--- config.mk ---
export PLATFORM = asap7
export DESIGN_NAME = fma_sched_flat
export DESIGN_NICKNAME = d
export VERILOG_FILES = /design/src/rtl/fma_sched_pkg.sv /design/src/rtl/fma_sched_if.sv /design/src/rtl/fma_sched_rr_arb2.sv /design/src/rtl/fma_sched.sv /design/src/flat_wrapper.sv
export SDC_FILE = /design/constraint.sdc
export NUM_CORES = 1
export LEC_CHECK = 0
export ABC_AREA = 1
export BUFFER_PORTS_ARGS = -buffer_cell BUFx2_ASAP7_75t_R
export CAP_MARGIN = 20
export CORE_MARGIN = 1
export CORE_UTILIZATION = 55
export CORNER = BC
export CTS_CLUSTER_DIAMETER = 20
export CTS_CLUSTER_SIZE = 16
export DETAILED_ROUTE_END_ITERATION = 12
export PLACE_DENSITY = 0.87
export SKIP_CTS_REPAIR_TIMING = 1
export SYNTH_ARGS = -nofsm -noshare
export SYNTH_HDL_FRONTEND = slang
export SYNTH_SLANG_ARGS = --single-unit
--- constraint.sdc ---
# times in ps, capacitances in fF
create_clock -name clk -period 1115 [get_ports clk]
set_input_delay 55.75 -clock clk [delete_from_list [all_inputs] [get_ports clk]]
set_output_delay 55.75 -clock clk [all_outputs]
set_load 2 [all_outputs]
--- src/rtl/fma_sched_pkg.sv ---
// Shared types and constants for the FMA request scheduler.
package fma_sched_pkg;

  localparam int FMA_W       = 32;
  localparam int ID_W        = 1;
  localparam int FMA_LAT_MIN = 1;
  localparam int FMA_LAT_MAX = 15;

  typedef enum logic [1:0] {
    IDLE = 2'd0,
    EXEC = 2'd1,
    HOLD = 2'd2
  } schedStateT;

  // Wide enough to hold FMA_LAT itself, so FMA_LAT-1 always fits.
  function automatic int cntWidth(input int lat);
    return $clog2(lat + 1);
  endfunction

endpackage

--- src/rtl/fma_sched_if.sv ---
// Client-side request/response bundle plus the datapath operand/result lines.
interface fma_sched_if
  import fma_sched_pkg::*;
#(
  parameter int W = FMA_W
);

  logic            req0_valid;
  logic            req0_ready;
  logic [W-1:0]    req0_a;
  logic [W-1:0]    req0_b;
  logic [W-1:0]    req0_c;

  logic            req1_valid;
  logic            req1_ready;
  logic [W-1:0]    req1_a;
  logic [W-1:0]    req1_b;
  logic [W-1:0]    req1_c;

  logic [W-1:0]    fma_a;
  logic [W-1:0]    fma_b;
  logic [W-1:0]    fma_c;
  logic [W-1:0]    fma_d;

  logic            rsp_valid;
  logic            rsp_ready;
  logic [W-1:0]    rsp_data;
  logic [ID_W-1:0] rsp_id;
  logic            busy;

  // Parent side: clients plus the FMA datapath instance.
  modport master (
    output req0_valid, req0_a, req0_b, req0_c,
    input  req0_ready,
    output req1_valid, req1_a, req1_b, req1_c,
    input  req1_ready,
    input  fma_a, fma_b, fma_c,
    output fma_d,
    input  rsp_valid, rsp_data, rsp_id, busy,
    output rsp_ready
  );

  modport slave (
    input  req0_valid, req0_a, req0_b, req0_c,
    output req0_ready,
    input  req1_valid, req1_a, req1_b, req1_c,
    output req1_ready,
    output fma_a, fma_b, fma_c,
    input  fma_d,
    output rsp_valid, rsp_data, rsp_id, busy,
    input  rsp_ready
  );

endinterface

--- src/rtl/fma_sched_rr_arb2.sv ---
// Two-way round-robin arbiter; on a tie the requester not granted last time wins.
module rr_arb2 (
  input  logic       clk,
  input  logic       rst,
  input  logic [1:0] req,
  input  logic       enable,
  input  logic       update,
  output logic [1:0] grant,
  output logic       grantIdx
);

  logic lastGrantReg;

  always_comb begin
    grantIdx = 1'b0;
    if (req == 2'b11) begin
      grantIdx = ~lastGrantReg;
    end else if (req[1]) begin
      grantIdx = 1'b1;
    end
    grant = 2'b00;
    if (enable && (req != 2'b00)) begin
      grant = grantIdx ? 2'b10 : 2'b01;
    end
  end

  // Reset to 1 so requester 0 takes the first tie.
  always_ff @(posedge clk or posedge rst) begin
    if (rst) begin
      lastGrantReg <= 1'b1;
    end else if (update) begin
      lastGrantReg <= grantIdx;
    end
  end

endmodule

--- src/rtl/fma_sched.sv ---
// Issues one operand triple at a time to the shared FMA datapath and returns
// the sampled result tagged with the requester that issued it.
module fma_sched
  import fma_sched_pkg::*;
#(
  parameter int FMA_LAT = 2,
  parameter int W       = FMA_W
) (
  input logic        clk,
  input logic        rst,
  fma_sched_if.slave bus
);

  // Out-of-range latencies are clamped rather than building a broken counter.
  localparam int LAT = (FMA_LAT < FMA_LAT_MIN) ? FMA_LAT_MIN :
                       (FMA_LAT > FMA_LAT_MAX) ? FMA_LAT_MAX : FMA_LAT;
  localparam int CW  = cntWidth(LAT);
  localparam logic [CW-1:0] CNT_LOAD = CW'(LAT - 1);

  schedStateT      stateReg;
  schedStateT      stateNext;
  logic [CW-1:0]   cntReg;
  logic [CW-1:0]   cntNext;

  logic [W-1:0]    fmaAReg;
  logic [W-1:0]    fmaBReg;
  logic [W-1:0]    fmaCReg;
  logic [W-1:0]    rspDataReg;
  logic [ID_W-1:0] rspIdReg;
  logic            rspValidReg;

  logic [1:0]      reqValid;
  logic [1:0]      grant;
  logic            grantIdx;
  logic            arbEnable;
  logic            accept;
  logic            capture;
  logic            rspFire;

  logic [W-1:0]    opA [2];
  logic [W-1:0]    opB [2];
  logic [W-1:0]    opC [2];

  assign reqValid = {bus.req1_valid, bus.req0_valid};
  assign opA[0]   = bus.req0_a;
  assign opB[0]   = bus.req0_b;
  assign opC[0]   = bus.req0_c;
  assign opA[1]   = bus.req1_a;
  assign opB[1]   = bus.req1_b;
  assign opC[1]   = bus.req1_c;

  rr_arb2 uArb (
    .clk      (clk),
    .rst      (rst),
    .req      (reqValid),
    .enable   (arbEnable),
    .update   (accept),
    .grant    (grant),
    .grantIdx (grantIdx)
  );

  always_comb begin
    stateNext = stateReg;
    cntNext   = cntReg;
    arbEnable = 1'b0;
    accept    = 1'b0;
    capture   = 1'b0;
    rspFire   = 1'b0;
    case (stateReg)
      IDLE: begin
        arbEnable = 1'b1;
        // A grant is only ever raised toward a valid requester, so it is the handshake.
        if (grant != 2'b00) begin
          accept    = 1'b1;
          cntNext   = CNT_LOAD;
          stateNext = EXEC;
        end
      end
      EXEC: begin
        if (cntReg == '0) begin
          capture   = 1'b1;
          stateNext = HOLD;
        end else begin
          cntNext = cntReg - 1'b1;
        end
      end
      HOLD: begin
        if (bus.rsp_ready) begin
          rspFire   = 1'b1;
          stateNext = IDLE;
        end
      end
      default: begin
        stateNext = IDLE;
      end
    endcase
  end

  always_ff @(posedge clk or posedge rst) begin
    if (rst) begin
      stateReg <= IDLE;
      cntReg   <= '0;
    end else begin
      stateReg <= stateNext;
      cntReg   <= cntNext;
    end
  end

  always_ff @(posedge clk or posedge rst) begin
    if (rst) begin
      fmaAReg     <= '0;
      fmaBReg     <= '0;
      fmaCReg     <= '0;
      rspDataReg  <= '0;
      rspIdReg    <= '0;
      rspValidReg <= 1'b0;
    end else begin
      if (accept) begin
        fmaAReg  <= opA[grantIdx];
        fmaBReg  <= opB[grantIdx];
        fmaCReg  <= opC[grantIdx];
        rspIdReg <= grantIdx;
      end
      if (capture) begin
        rspDataReg  <= bus.fma_d;
        rspValidReg <= 1'b1;
      end else if (rspFire) begin
        rspValidReg <= 1'b0;
      end
    end
  end

  assign bus.req0_ready = grant[0];
  assign bus.req1_ready = grant[1];
  assign bus.fma_a      = fmaAReg;
  assign bus.fma_b      = fmaBReg;
  assign bus.fma_c      = fmaCReg;
  assign bus.rsp_valid  = rspValidReg;
  assign bus.rsp_data   = rspDataReg;
  assign bus.rsp_id     = rspIdReg;
  assign bus.busy       = (stateReg != IDLE);

endmodule

--- src/flat_wrapper.sv ---
// flat-port wrapper written by rule: the top's interface ports become plain ports
module fma_sched_flat import fma_sched_pkg::*;
#(
  parameter int FMA_LAT = 2,
  parameter int W       = FMA_W
)
  (clk, rst, bus_req0_valid, bus_req0_a, bus_req0_b, bus_req0_c, bus_req0_ready, bus_req1_valid, bus_req1_a, bus_req1_b, bus_req1_c, bus_req1_ready, bus_fma_a, bus_fma_b, bus_fma_c, bus_fma_d, bus_rsp_valid, bus_rsp_data, bus_rsp_id, bus_busy, bus_rsp_ready);
  fma_sched_if #(.W(W)) bus_i ();
  input logic clk;
  input logic rst;
  input wire logic [$bits(bus_i.req0_valid)-1:0] bus_req0_valid;
  input wire logic [$bits(bus_i.req0_a)-1:0] bus_req0_a;
  input wire logic [$bits(bus_i.req0_b)-1:0] bus_req0_b;
  input wire logic [$bits(bus_i.req0_c)-1:0] bus_req0_c;
  output wire logic [$bits(bus_i.req0_ready)-1:0] bus_req0_ready;
  input wire logic [$bits(bus_i.req1_valid)-1:0] bus_req1_valid;
  input wire logic [$bits(bus_i.req1_a)-1:0] bus_req1_a;
  input wire logic [$bits(bus_i.req1_b)-1:0] bus_req1_b;
  input wire logic [$bits(bus_i.req1_c)-1:0] bus_req1_c;
  output wire logic [$bits(bus_i.req1_ready)-1:0] bus_req1_ready;
  output wire logic [$bits(bus_i.fma_a)-1:0] bus_fma_a;
  output wire logic [$bits(bus_i.fma_b)-1:0] bus_fma_b;
  output wire logic [$bits(bus_i.fma_c)-1:0] bus_fma_c;
  input wire logic [$bits(bus_i.fma_d)-1:0] bus_fma_d;
  output wire logic [$bits(bus_i.rsp_valid)-1:0] bus_rsp_valid;
  output wire logic [$bits(bus_i.rsp_data)-1:0] bus_rsp_data;
  output wire logic [$bits(bus_i.rsp_id)-1:0] bus_rsp_id;
  output wire logic [$bits(bus_i.busy)-1:0] bus_busy;
  input wire logic [$bits(bus_i.rsp_ready)-1:0] bus_rsp_ready;
  assign bus_i.req0_valid = bus_req0_valid;
  assign bus_i.req0_a = bus_req0_a;
  assign bus_i.req0_b = bus_req0_b;
  assign bus_i.req0_c = bus_req0_c;
  assign bus_req0_ready = bus_i.req0_ready;
  assign bus_i.req1_valid = bus_req1_valid;
  assign bus_i.req1_a = bus_req1_a;
  assign bus_i.req1_b = bus_req1_b;
  assign bus_i.req1_c = bus_req1_c;
  assign bus_req1_ready = bus_i.req1_ready;
  assign bus_fma_a = bus_i.fma_a;
  assign bus_fma_b = bus_i.fma_b;
  assign bus_fma_c = bus_i.fma_c;
  assign bus_i.fma_d = bus_fma_d;
  assign bus_rsp_valid = bus_i.rsp_valid;
  assign bus_rsp_data = bus_i.rsp_data;
  assign bus_rsp_id = bus_i.rsp_id;
  assign bus_busy = bus_i.busy;
  assign bus_i.rsp_ready = bus_rsp_ready;
  fma_sched #(.FMA_LAT(FMA_LAT), .W(W)) u_core (.clk(clk), .rst(rst), .bus(bus_i));
endmodule
==> results of run 1 <==
==> synth_stat cells <==
master	instances	area share, %
AND2x2	2	0.14
AND3x1	1	0.069
AOI21x1	97	9.0
BUFx2	35	2.0
BUFx3	23	1.6
BUFx4f	1	0.092
DFFASRHQNx1	135	40
INVx1	330	11
INVx2	1	0.046
NAND2x1	230	16
NAND2x2	1	0.12
NOR2x1	100	6.9
OA21x2	32	2.6
OAI21x1	104	9.6
TIEHIx1	1	0.035
==> layout make-up <==
| class | instances | share of cell area, % |
|---|---|---|
| clock buffers | 20 | 2.29 |
| clock inverters | 12 | 0.811 |
| inverters | 331 | 8.89 |
| multi-input cells | 567 | 34.3 |
| flip-flops and latches | 135 | 31.3 |
| well taps | 110 | 1.96 |
| tie cells | 135 | 3.61 |
| repair buffers | 370 | 16.8 |
==> power breakdown <==
| part | internal, W | switching, W | leakage, nW |
|---|---|---|---|
| logic | 0.000254 | 0.000365 | 55.8 |
| registers | 0.000310 | 0.0000391 | 15.6 |
| clock network | 0.000100 | 0.0000811 | 4.38 |
==> per-layer routing <==
layer | global-route usage [%] | vias up | routed length (um)
M7 | 0 | - | 0
M6 | 0 | 0 | 0
M5 | 6.44 | 0 | 258
M4 | 5.73 | 241 | 363
M3 | 21.1 | 754 | 1280
M2 | 25.8 | 5006 | 961
M1 | - | 3926 | -
==> logic make-up (layout without fill, tap and decap cells) <==
family / Yosys count / in the layout / share of synthesized area, %
buffers and inverters: 390 / 733 / 15.2
other: 1 / 135 / 0.0346
DFF: 135 / 135 / 40.5
AOI/OAI and AO/OA: 233 / 233 / 21.1
and+or+nand+nor: 334 / 334 / 23.2
==> metrics by stage <==
stage	util [%]	hold slack, ps	cells	setup slack [ps]	total power, W
after CTS	72.6	-0.753	1678	699	0.00115
after floorplan	-	35.2	1227	708	0.000805
after global placement	70.4	36.2	1646	651	0.000960
final	72.8	3.74	1680	685	0.00115
after detailed placement	70.4	36.7	1646	638	0.000966
after global routing	72.8	0.739	1680	684	0.00119
==> state kept, by name, indices dropped and copies added, names as in the netlist <==
register / flops
u_core.uArb.lastGrantReg: 1
u_core.bus.rsp_data: 32
u_core.stateReg: 2
u_core.bus.fma_c: 32
u_core.bus.fma_a: 32
u_core.cntReg: 2
u_core.bus.rsp_id: 1
u_core.bus.fma_b: 32
u_core.bus.rsp_valid: 1
==> worst paths after layout <==
kind | to | from | cells past startpoint | slack, ps
worst max register to register | u_core.bus.fma_c[18]$_DFFE_PP0P_ | u_core.stateReg[0]$_DFFE_PP0P_ | 6 | 706
worst min-delay path | u_core.bus.fma_b[15]$_DFFE_PP0P_ | rst | 2 | 4
max in group asynchronous | u_core.uArb.lastGrantReg$_DFFE_PP1P_ | rst | 4 | 935
worst min register to register | u_core.cntReg[1]$_DFFE_PP0P_ | u_core.cntReg[1]$_DFFE_PP0P_ | 1 | 37
min in group clk | u_core.bus.rsp_data[5]$_DFFE_PP0P_ | bus_fma_d[5] | 2 | 6
worst max-delay path | bus_req0_ready | bus_req1_valid | 6 | 685
==> worst max-delay path, delay by kind of cell <==
kind                   cells  cell delay, ps
AND/OR/NAND/NOR            3             141
buffers and inverters      3             110
==> cells in the final DEF, fill, tap and decap left out, drive strengths merged <==
master,count
BUF,390
INV,342
NAND2,231
DFFASRHQN,135
TIEHI,135
OAI21,104
NOR2,100
AOI21,97
OA21,32
AND2,2
AND3,1
CKINVDC,1
==> reports/qor.yml, run 1 <==
clock_tree:
  cts_root_buf: "BUFx4"
  clk_pin_slew_ps: 12
  cts_max_path_buffers: 2
  cts_tree: "built"
  htree_levels: 4
  clock_latency_ps: 62
  cts_made_buffers: 17
  cts_num_sinks: 135
sta:
  setup_viol: 0
  clock-skew-final_ps: 4.83
  hold_viol: 0
  finalSetupTns_ps: 0
  slew-limit-headroom_pct: 18.8
  finalCriticalPeriod_ps: 430
  max_freq_ghz: 2.32
  worstMarginPinSlew_ps: 260
  slew_viol_final: 0
  period_share_pct: 38.6
  rsz0062_at_grt: "false"
worst_hold_path:
  hold_class: "primary input to async pin"
placed_design:
  port-buffer-count: 361
  dp.final_hpwl_um: 2230
  gp_congestion: 0.561
  dpl_cell_area_um2: 158
worst_setup_path:
  slowest_delay_ps: 70
  critPathCaptureType: "primary output"
  start_kind: "primary input"
  path_cells: "BUFx3 -> NOR2x1 -> NOR2x2 -> BUFx6f -> AND2x2 -> BUFx2"
  arrival_ps: 374
  cp_slowest_cell: "NOR2x2"
  cp_max_fo: 64
  critical_path_class: "primary input to primary output"
  required_ps: 1059
floorplanning:
  start_util_pct: 56.3
  rows: 55
  ios: 362
  die_area_um2: 294
  core_um2: 225
  die_w_um: 17.2
  die_h_um: 17.2
synth:
  yosysUniqueCellTypes: 15
  synthesis.area_um2: 126
  synthCells: 1093
  ys_seq_area_share_pct: 40.5
  avgSynthCellArea_um2: 0.116
  ys_warn_count: 1
  ys_ff_latch: 135
cells_and_area:
  drive_above_1_share_pct: 28.2
  seq_area_um2: 51.2
  multi_input_area_um2: 56.2
  nNetsFinal: 1786
  area_growth_pct: 29.4
  fin_area_um2: 164
  antenna_cells: 0
  n_fill_cell: 1196
route:
  antenna_left: 0
  wl_um: 2860
  drc: 0
  drt-wirelength-per-cell_um: 1.70
  dr_total_vias: 9927
  drt-initial-drc-count: 118
  drt_first_pass_iters: 4
  vias_per_cell: 5.91
power_and_ir_drop:
  leakage_nw: 75.8
  peakVddDrop_mv: 2.36
  power_density_nw_per_um2: 7030
global_route:
  first_global_vias: 9291
  grt-ovfl-total: 0
  grt_usage_pct: 11.8
  grt_pass1_wl_um: 4550
  grt_max_degree: 76
status:
  status: "completed"
flow_run:
  max-cap-violations: 0
No activity file was read; power rests on OpenSTA's default activity.
==> inputs of run 2 (changes only) <==
Settings changed: CORE_UTILIZATION 55 to 47, PLACE_DENSITY 0.87 to 0.79.
Clock period 1115 ps to 350 ps, I/O delays scaled along.
==> run 2 against run 1 <==
Net effect: the run now ends with hold timing unresolved; cell area is 16% higher; total power increased to 3.6 times the previous value; non-clock buffer count is 351 higher; global-route usage shrank 0.73 points; register-to-register slack worse by 620 ps; core utilization shrank 0.97 points; clock power rose to 3.4 times the previous value; sequential share of layout area is 4.4 points lower; die area up 15%; worst setup slack lost 660 ps; clock skew shrank 0.37 ps; count of clock-buffer cells in the layout down 1; largest cell class unchanged.
==> reports/qor.yml, run 2 (synthesized netlist as in run 1, its figures left out) <==
worst_setup_path:
  critPathCaptureType: "primary output"
  required_ps: 333  # -727 ps
  slowest_delay_ps: 60  # -10 ps
  cp_max_fo: 80  # +25%
  path_cells: "NAND2x2 -> NOR2x2 -> BUFx6f -> NAND2x1 -> INVx1 -> BUFx2"
  critical_path_class: "register to primary output"
  arrival_ps: 309  # -66 ps
  crit_family: "simple AND/OR/NAND/NOR gates"
  start_kind: "register"
  cp_slowest_cell: "DFFASRHQNx1"
  critical_path_buf_inv_count: 3  # unchanged
worst_hold_path:
  hold_class: "primary input to register"
route:
  antenna_left: 0  # unchanged
  drc: 0  # unchanged
  wl_m4_um: 450  # +24%
  drt-initial-drc-count: 169  # +43%
  drt_first_pass_iters: 4  # unchanged
  drt-m2-wl_um: 1100  # +14%
  dr_total_vias: 11900  # +20%
  vias_per_cell: 5.84  # -1.1%
  wl_m3_um: 1840  # +44%
  top_layer: "M5"
  drt-wirelength-per-cell_um: 1.79  # +5.1%
  wl_um: 3660  # +28%
power_and_ir_drop:
  peakVddDrop_mv: 10.6  # +350%
  comb_power_share_pct: 57.9  # +4.1 points
  p_switching_w: 0.00171  # +250%
  leakage_nw: 94.3  # +24%
  clockPowerShare_pct: 14.9  # -0.9 points
  power_density_nw_per_um2: 21600  # +210%
  swShare_pct: 41.6  # -0.66 points
  p_int_w: 0.00240  # +260%
  seq_power_share_pct: 27.2  # -3.2 points
floorplanning:
  die_h_um: 18.4  # +7.2%
  core_um2: 265  # +18%
  die_area_um2: 338  # +15%
  ios: 362  # unchanged
  die_w_um: 18.4  # +7.2%
  rows: 60  # +9.1%
  start_util_pct: 47.7  # -8.6 points
placed_design:
  dp.final_hpwl_um: 2360  # +6.0%
  port-buffer-count: 361  # unchanged
  gp_congestion: 0.568  # +1.3%
  place_inst: 1667  # +1.3%
sta:
  slew-limit-headroom_pct: 1.02  # -18 points
  slew_viol_final: 0  # unchanged
  hold_viol: 38  # +38
  max_freq_ghz: 3.07
  worstMarginPinSlew_ps: 317  # +56.9 ps
  timing.hold.ws_ps: -20.9  # -24.7 ps
  finalCriticalPeriod_ps: 326
  rsz0062_at_grt: "false"
  clock-skew-final_ps: 4.45  # -0.374 ps
  finalSetupTns_ps: 0  # unchanged
  setup_viol: 0  # unchanged
  period_share_pct: 93.2
status:
  violations: "hold timing"
  status: "finished with violations"
clock_tree:
  cts_num_sinks: 135  # unchanged
  htree_levels: 4  # unchanged
  cts_max_path_buffers: 2  # unchanged
  cts_tree: "built"
  cts_root_buf: "BUFx4"
  cts_made_buffers: 17  # unchanged
  clk_pin_slew_ps: 15  # +3 ps
  clock_latency_ps: 62  # about the same
global_route:
  grt_pass1_wl_um: 4850  # +6.6%
  first_global_vias: 9546  # +2.7%
  grt_max_degree: 81  # +6.6%
  grt_usage_pct: 11.1  # -0.73 points
  grt-ovfl-total: 0  # unchanged
cells_and_area:
  final_cell_mix: "702 x BUFx2, 329 x INVx1, 228 x NAND2x1"
  antenna_cells: 0  # unchanged
  nNetsFinal: 2137  # +20%
  drive_above_1_share_pct: 41.3  # +13 points
  final_cell_count_no_fill: 2041  # +21%
  n_fill_cell: 1240  # +3.7%
  area_growth_pct: 50.7
  final_common_cell: "BUFx2"
flow_run:
  max-cap-violations: 0  # unchanged
==> run 2: path summary, 6_finish.rpt <==
check	end	depth (start not counted)	start	slack (ps)
max in group asynchronous	u_core.cntReg[0]$_DFFE_PP0P_	6	rst	251
min	u_core.bus.fma_c[31]$_DFFE_PP0P_	5	bus_req0_c[31]	-21
min reg2reg	u_core.cntReg[1]$_DFFE_PP0P_	1	u_core.cntReg[1]$_DFFE_PP0P_	37
max	bus_req1_ready	6	u_core.stateReg[0]$_DFFE_PP0P_	24
max reg2reg	u_core.bus.fma_a[15]$_DFFE_PP0P_	7	u_core.uArb.lastGrantReg$_DFFE_PP1P_	81
min in group asynchronous	u_core.bus.fma_b[12]$_DFFE_PP0P_	5	rst	9
==> run 2: per-layer routing <==
metal	GRT usage (%)	vias up
M1	-	4628
M2	23.9	6143
M3	20.5	917
M4	4.97	238
M5	5.94	0
M6	0	0
M7	0	-
==> run 2: final cells by class <==
| class | count | area (um^2) | share of cell area, % |
|---|---|---|---|
| sequential | 135 | 51.2 | 26.9 |
| clock buffer | 19 | 3.78 | 1.98 |
| timing repair buffer | 721 | 53.2 | 28.0 |
| tap | 120 | 3.50 | 1.84 |
| tie | 135 | 5.90 | 3.10 |
| multi-input combinational | 567 | 56.2 | 29.5 |
| inverter | 331 | 14.5 | 7.63 |
| clock inverter | 13 | 2.17 | 1.14 |
==> run 2: stage by stage <==
stage               util [%]  power, W  cell area, um^2  hold WS (ps)  setup WS (ps)
global route            71.9   0.00424              190         -21.3           14.7
global placement        60.2   0.00306              160          26.9           91.5
CTS                     62.5   0.00370              166         -40.2           34.7
detailed placement      60.2   0.00308              160          26.8           92.1
floorplan                  -   0.00256              132          12.8            154
finish                  71.9   0.00411              190         -20.9           23.8
==> run 2: power groups by stage <==
stage                     combinational [W]  sequential (W)  clock (W)
after floorplan                     0.00145         0.00111          0
after global placement              0.00194         0.00112          0
after detailed placement            0.00196         0.00113          0
after CTS                           0.00196         0.00111   0.000616
after global routing                0.00248         0.00113   0.000633
final                               0.00238         0.00112   0.000612
==> run 2: worst reg2reg max path: stages (launching register included) <==
cell and delay, ps:
DFFASRHQNx1 52, OAI21x1 61, BUFx6f 36, NOR2x1 66, OAI21x1 12, BUFx2 16, NAND2x1 6, BUFx2 15
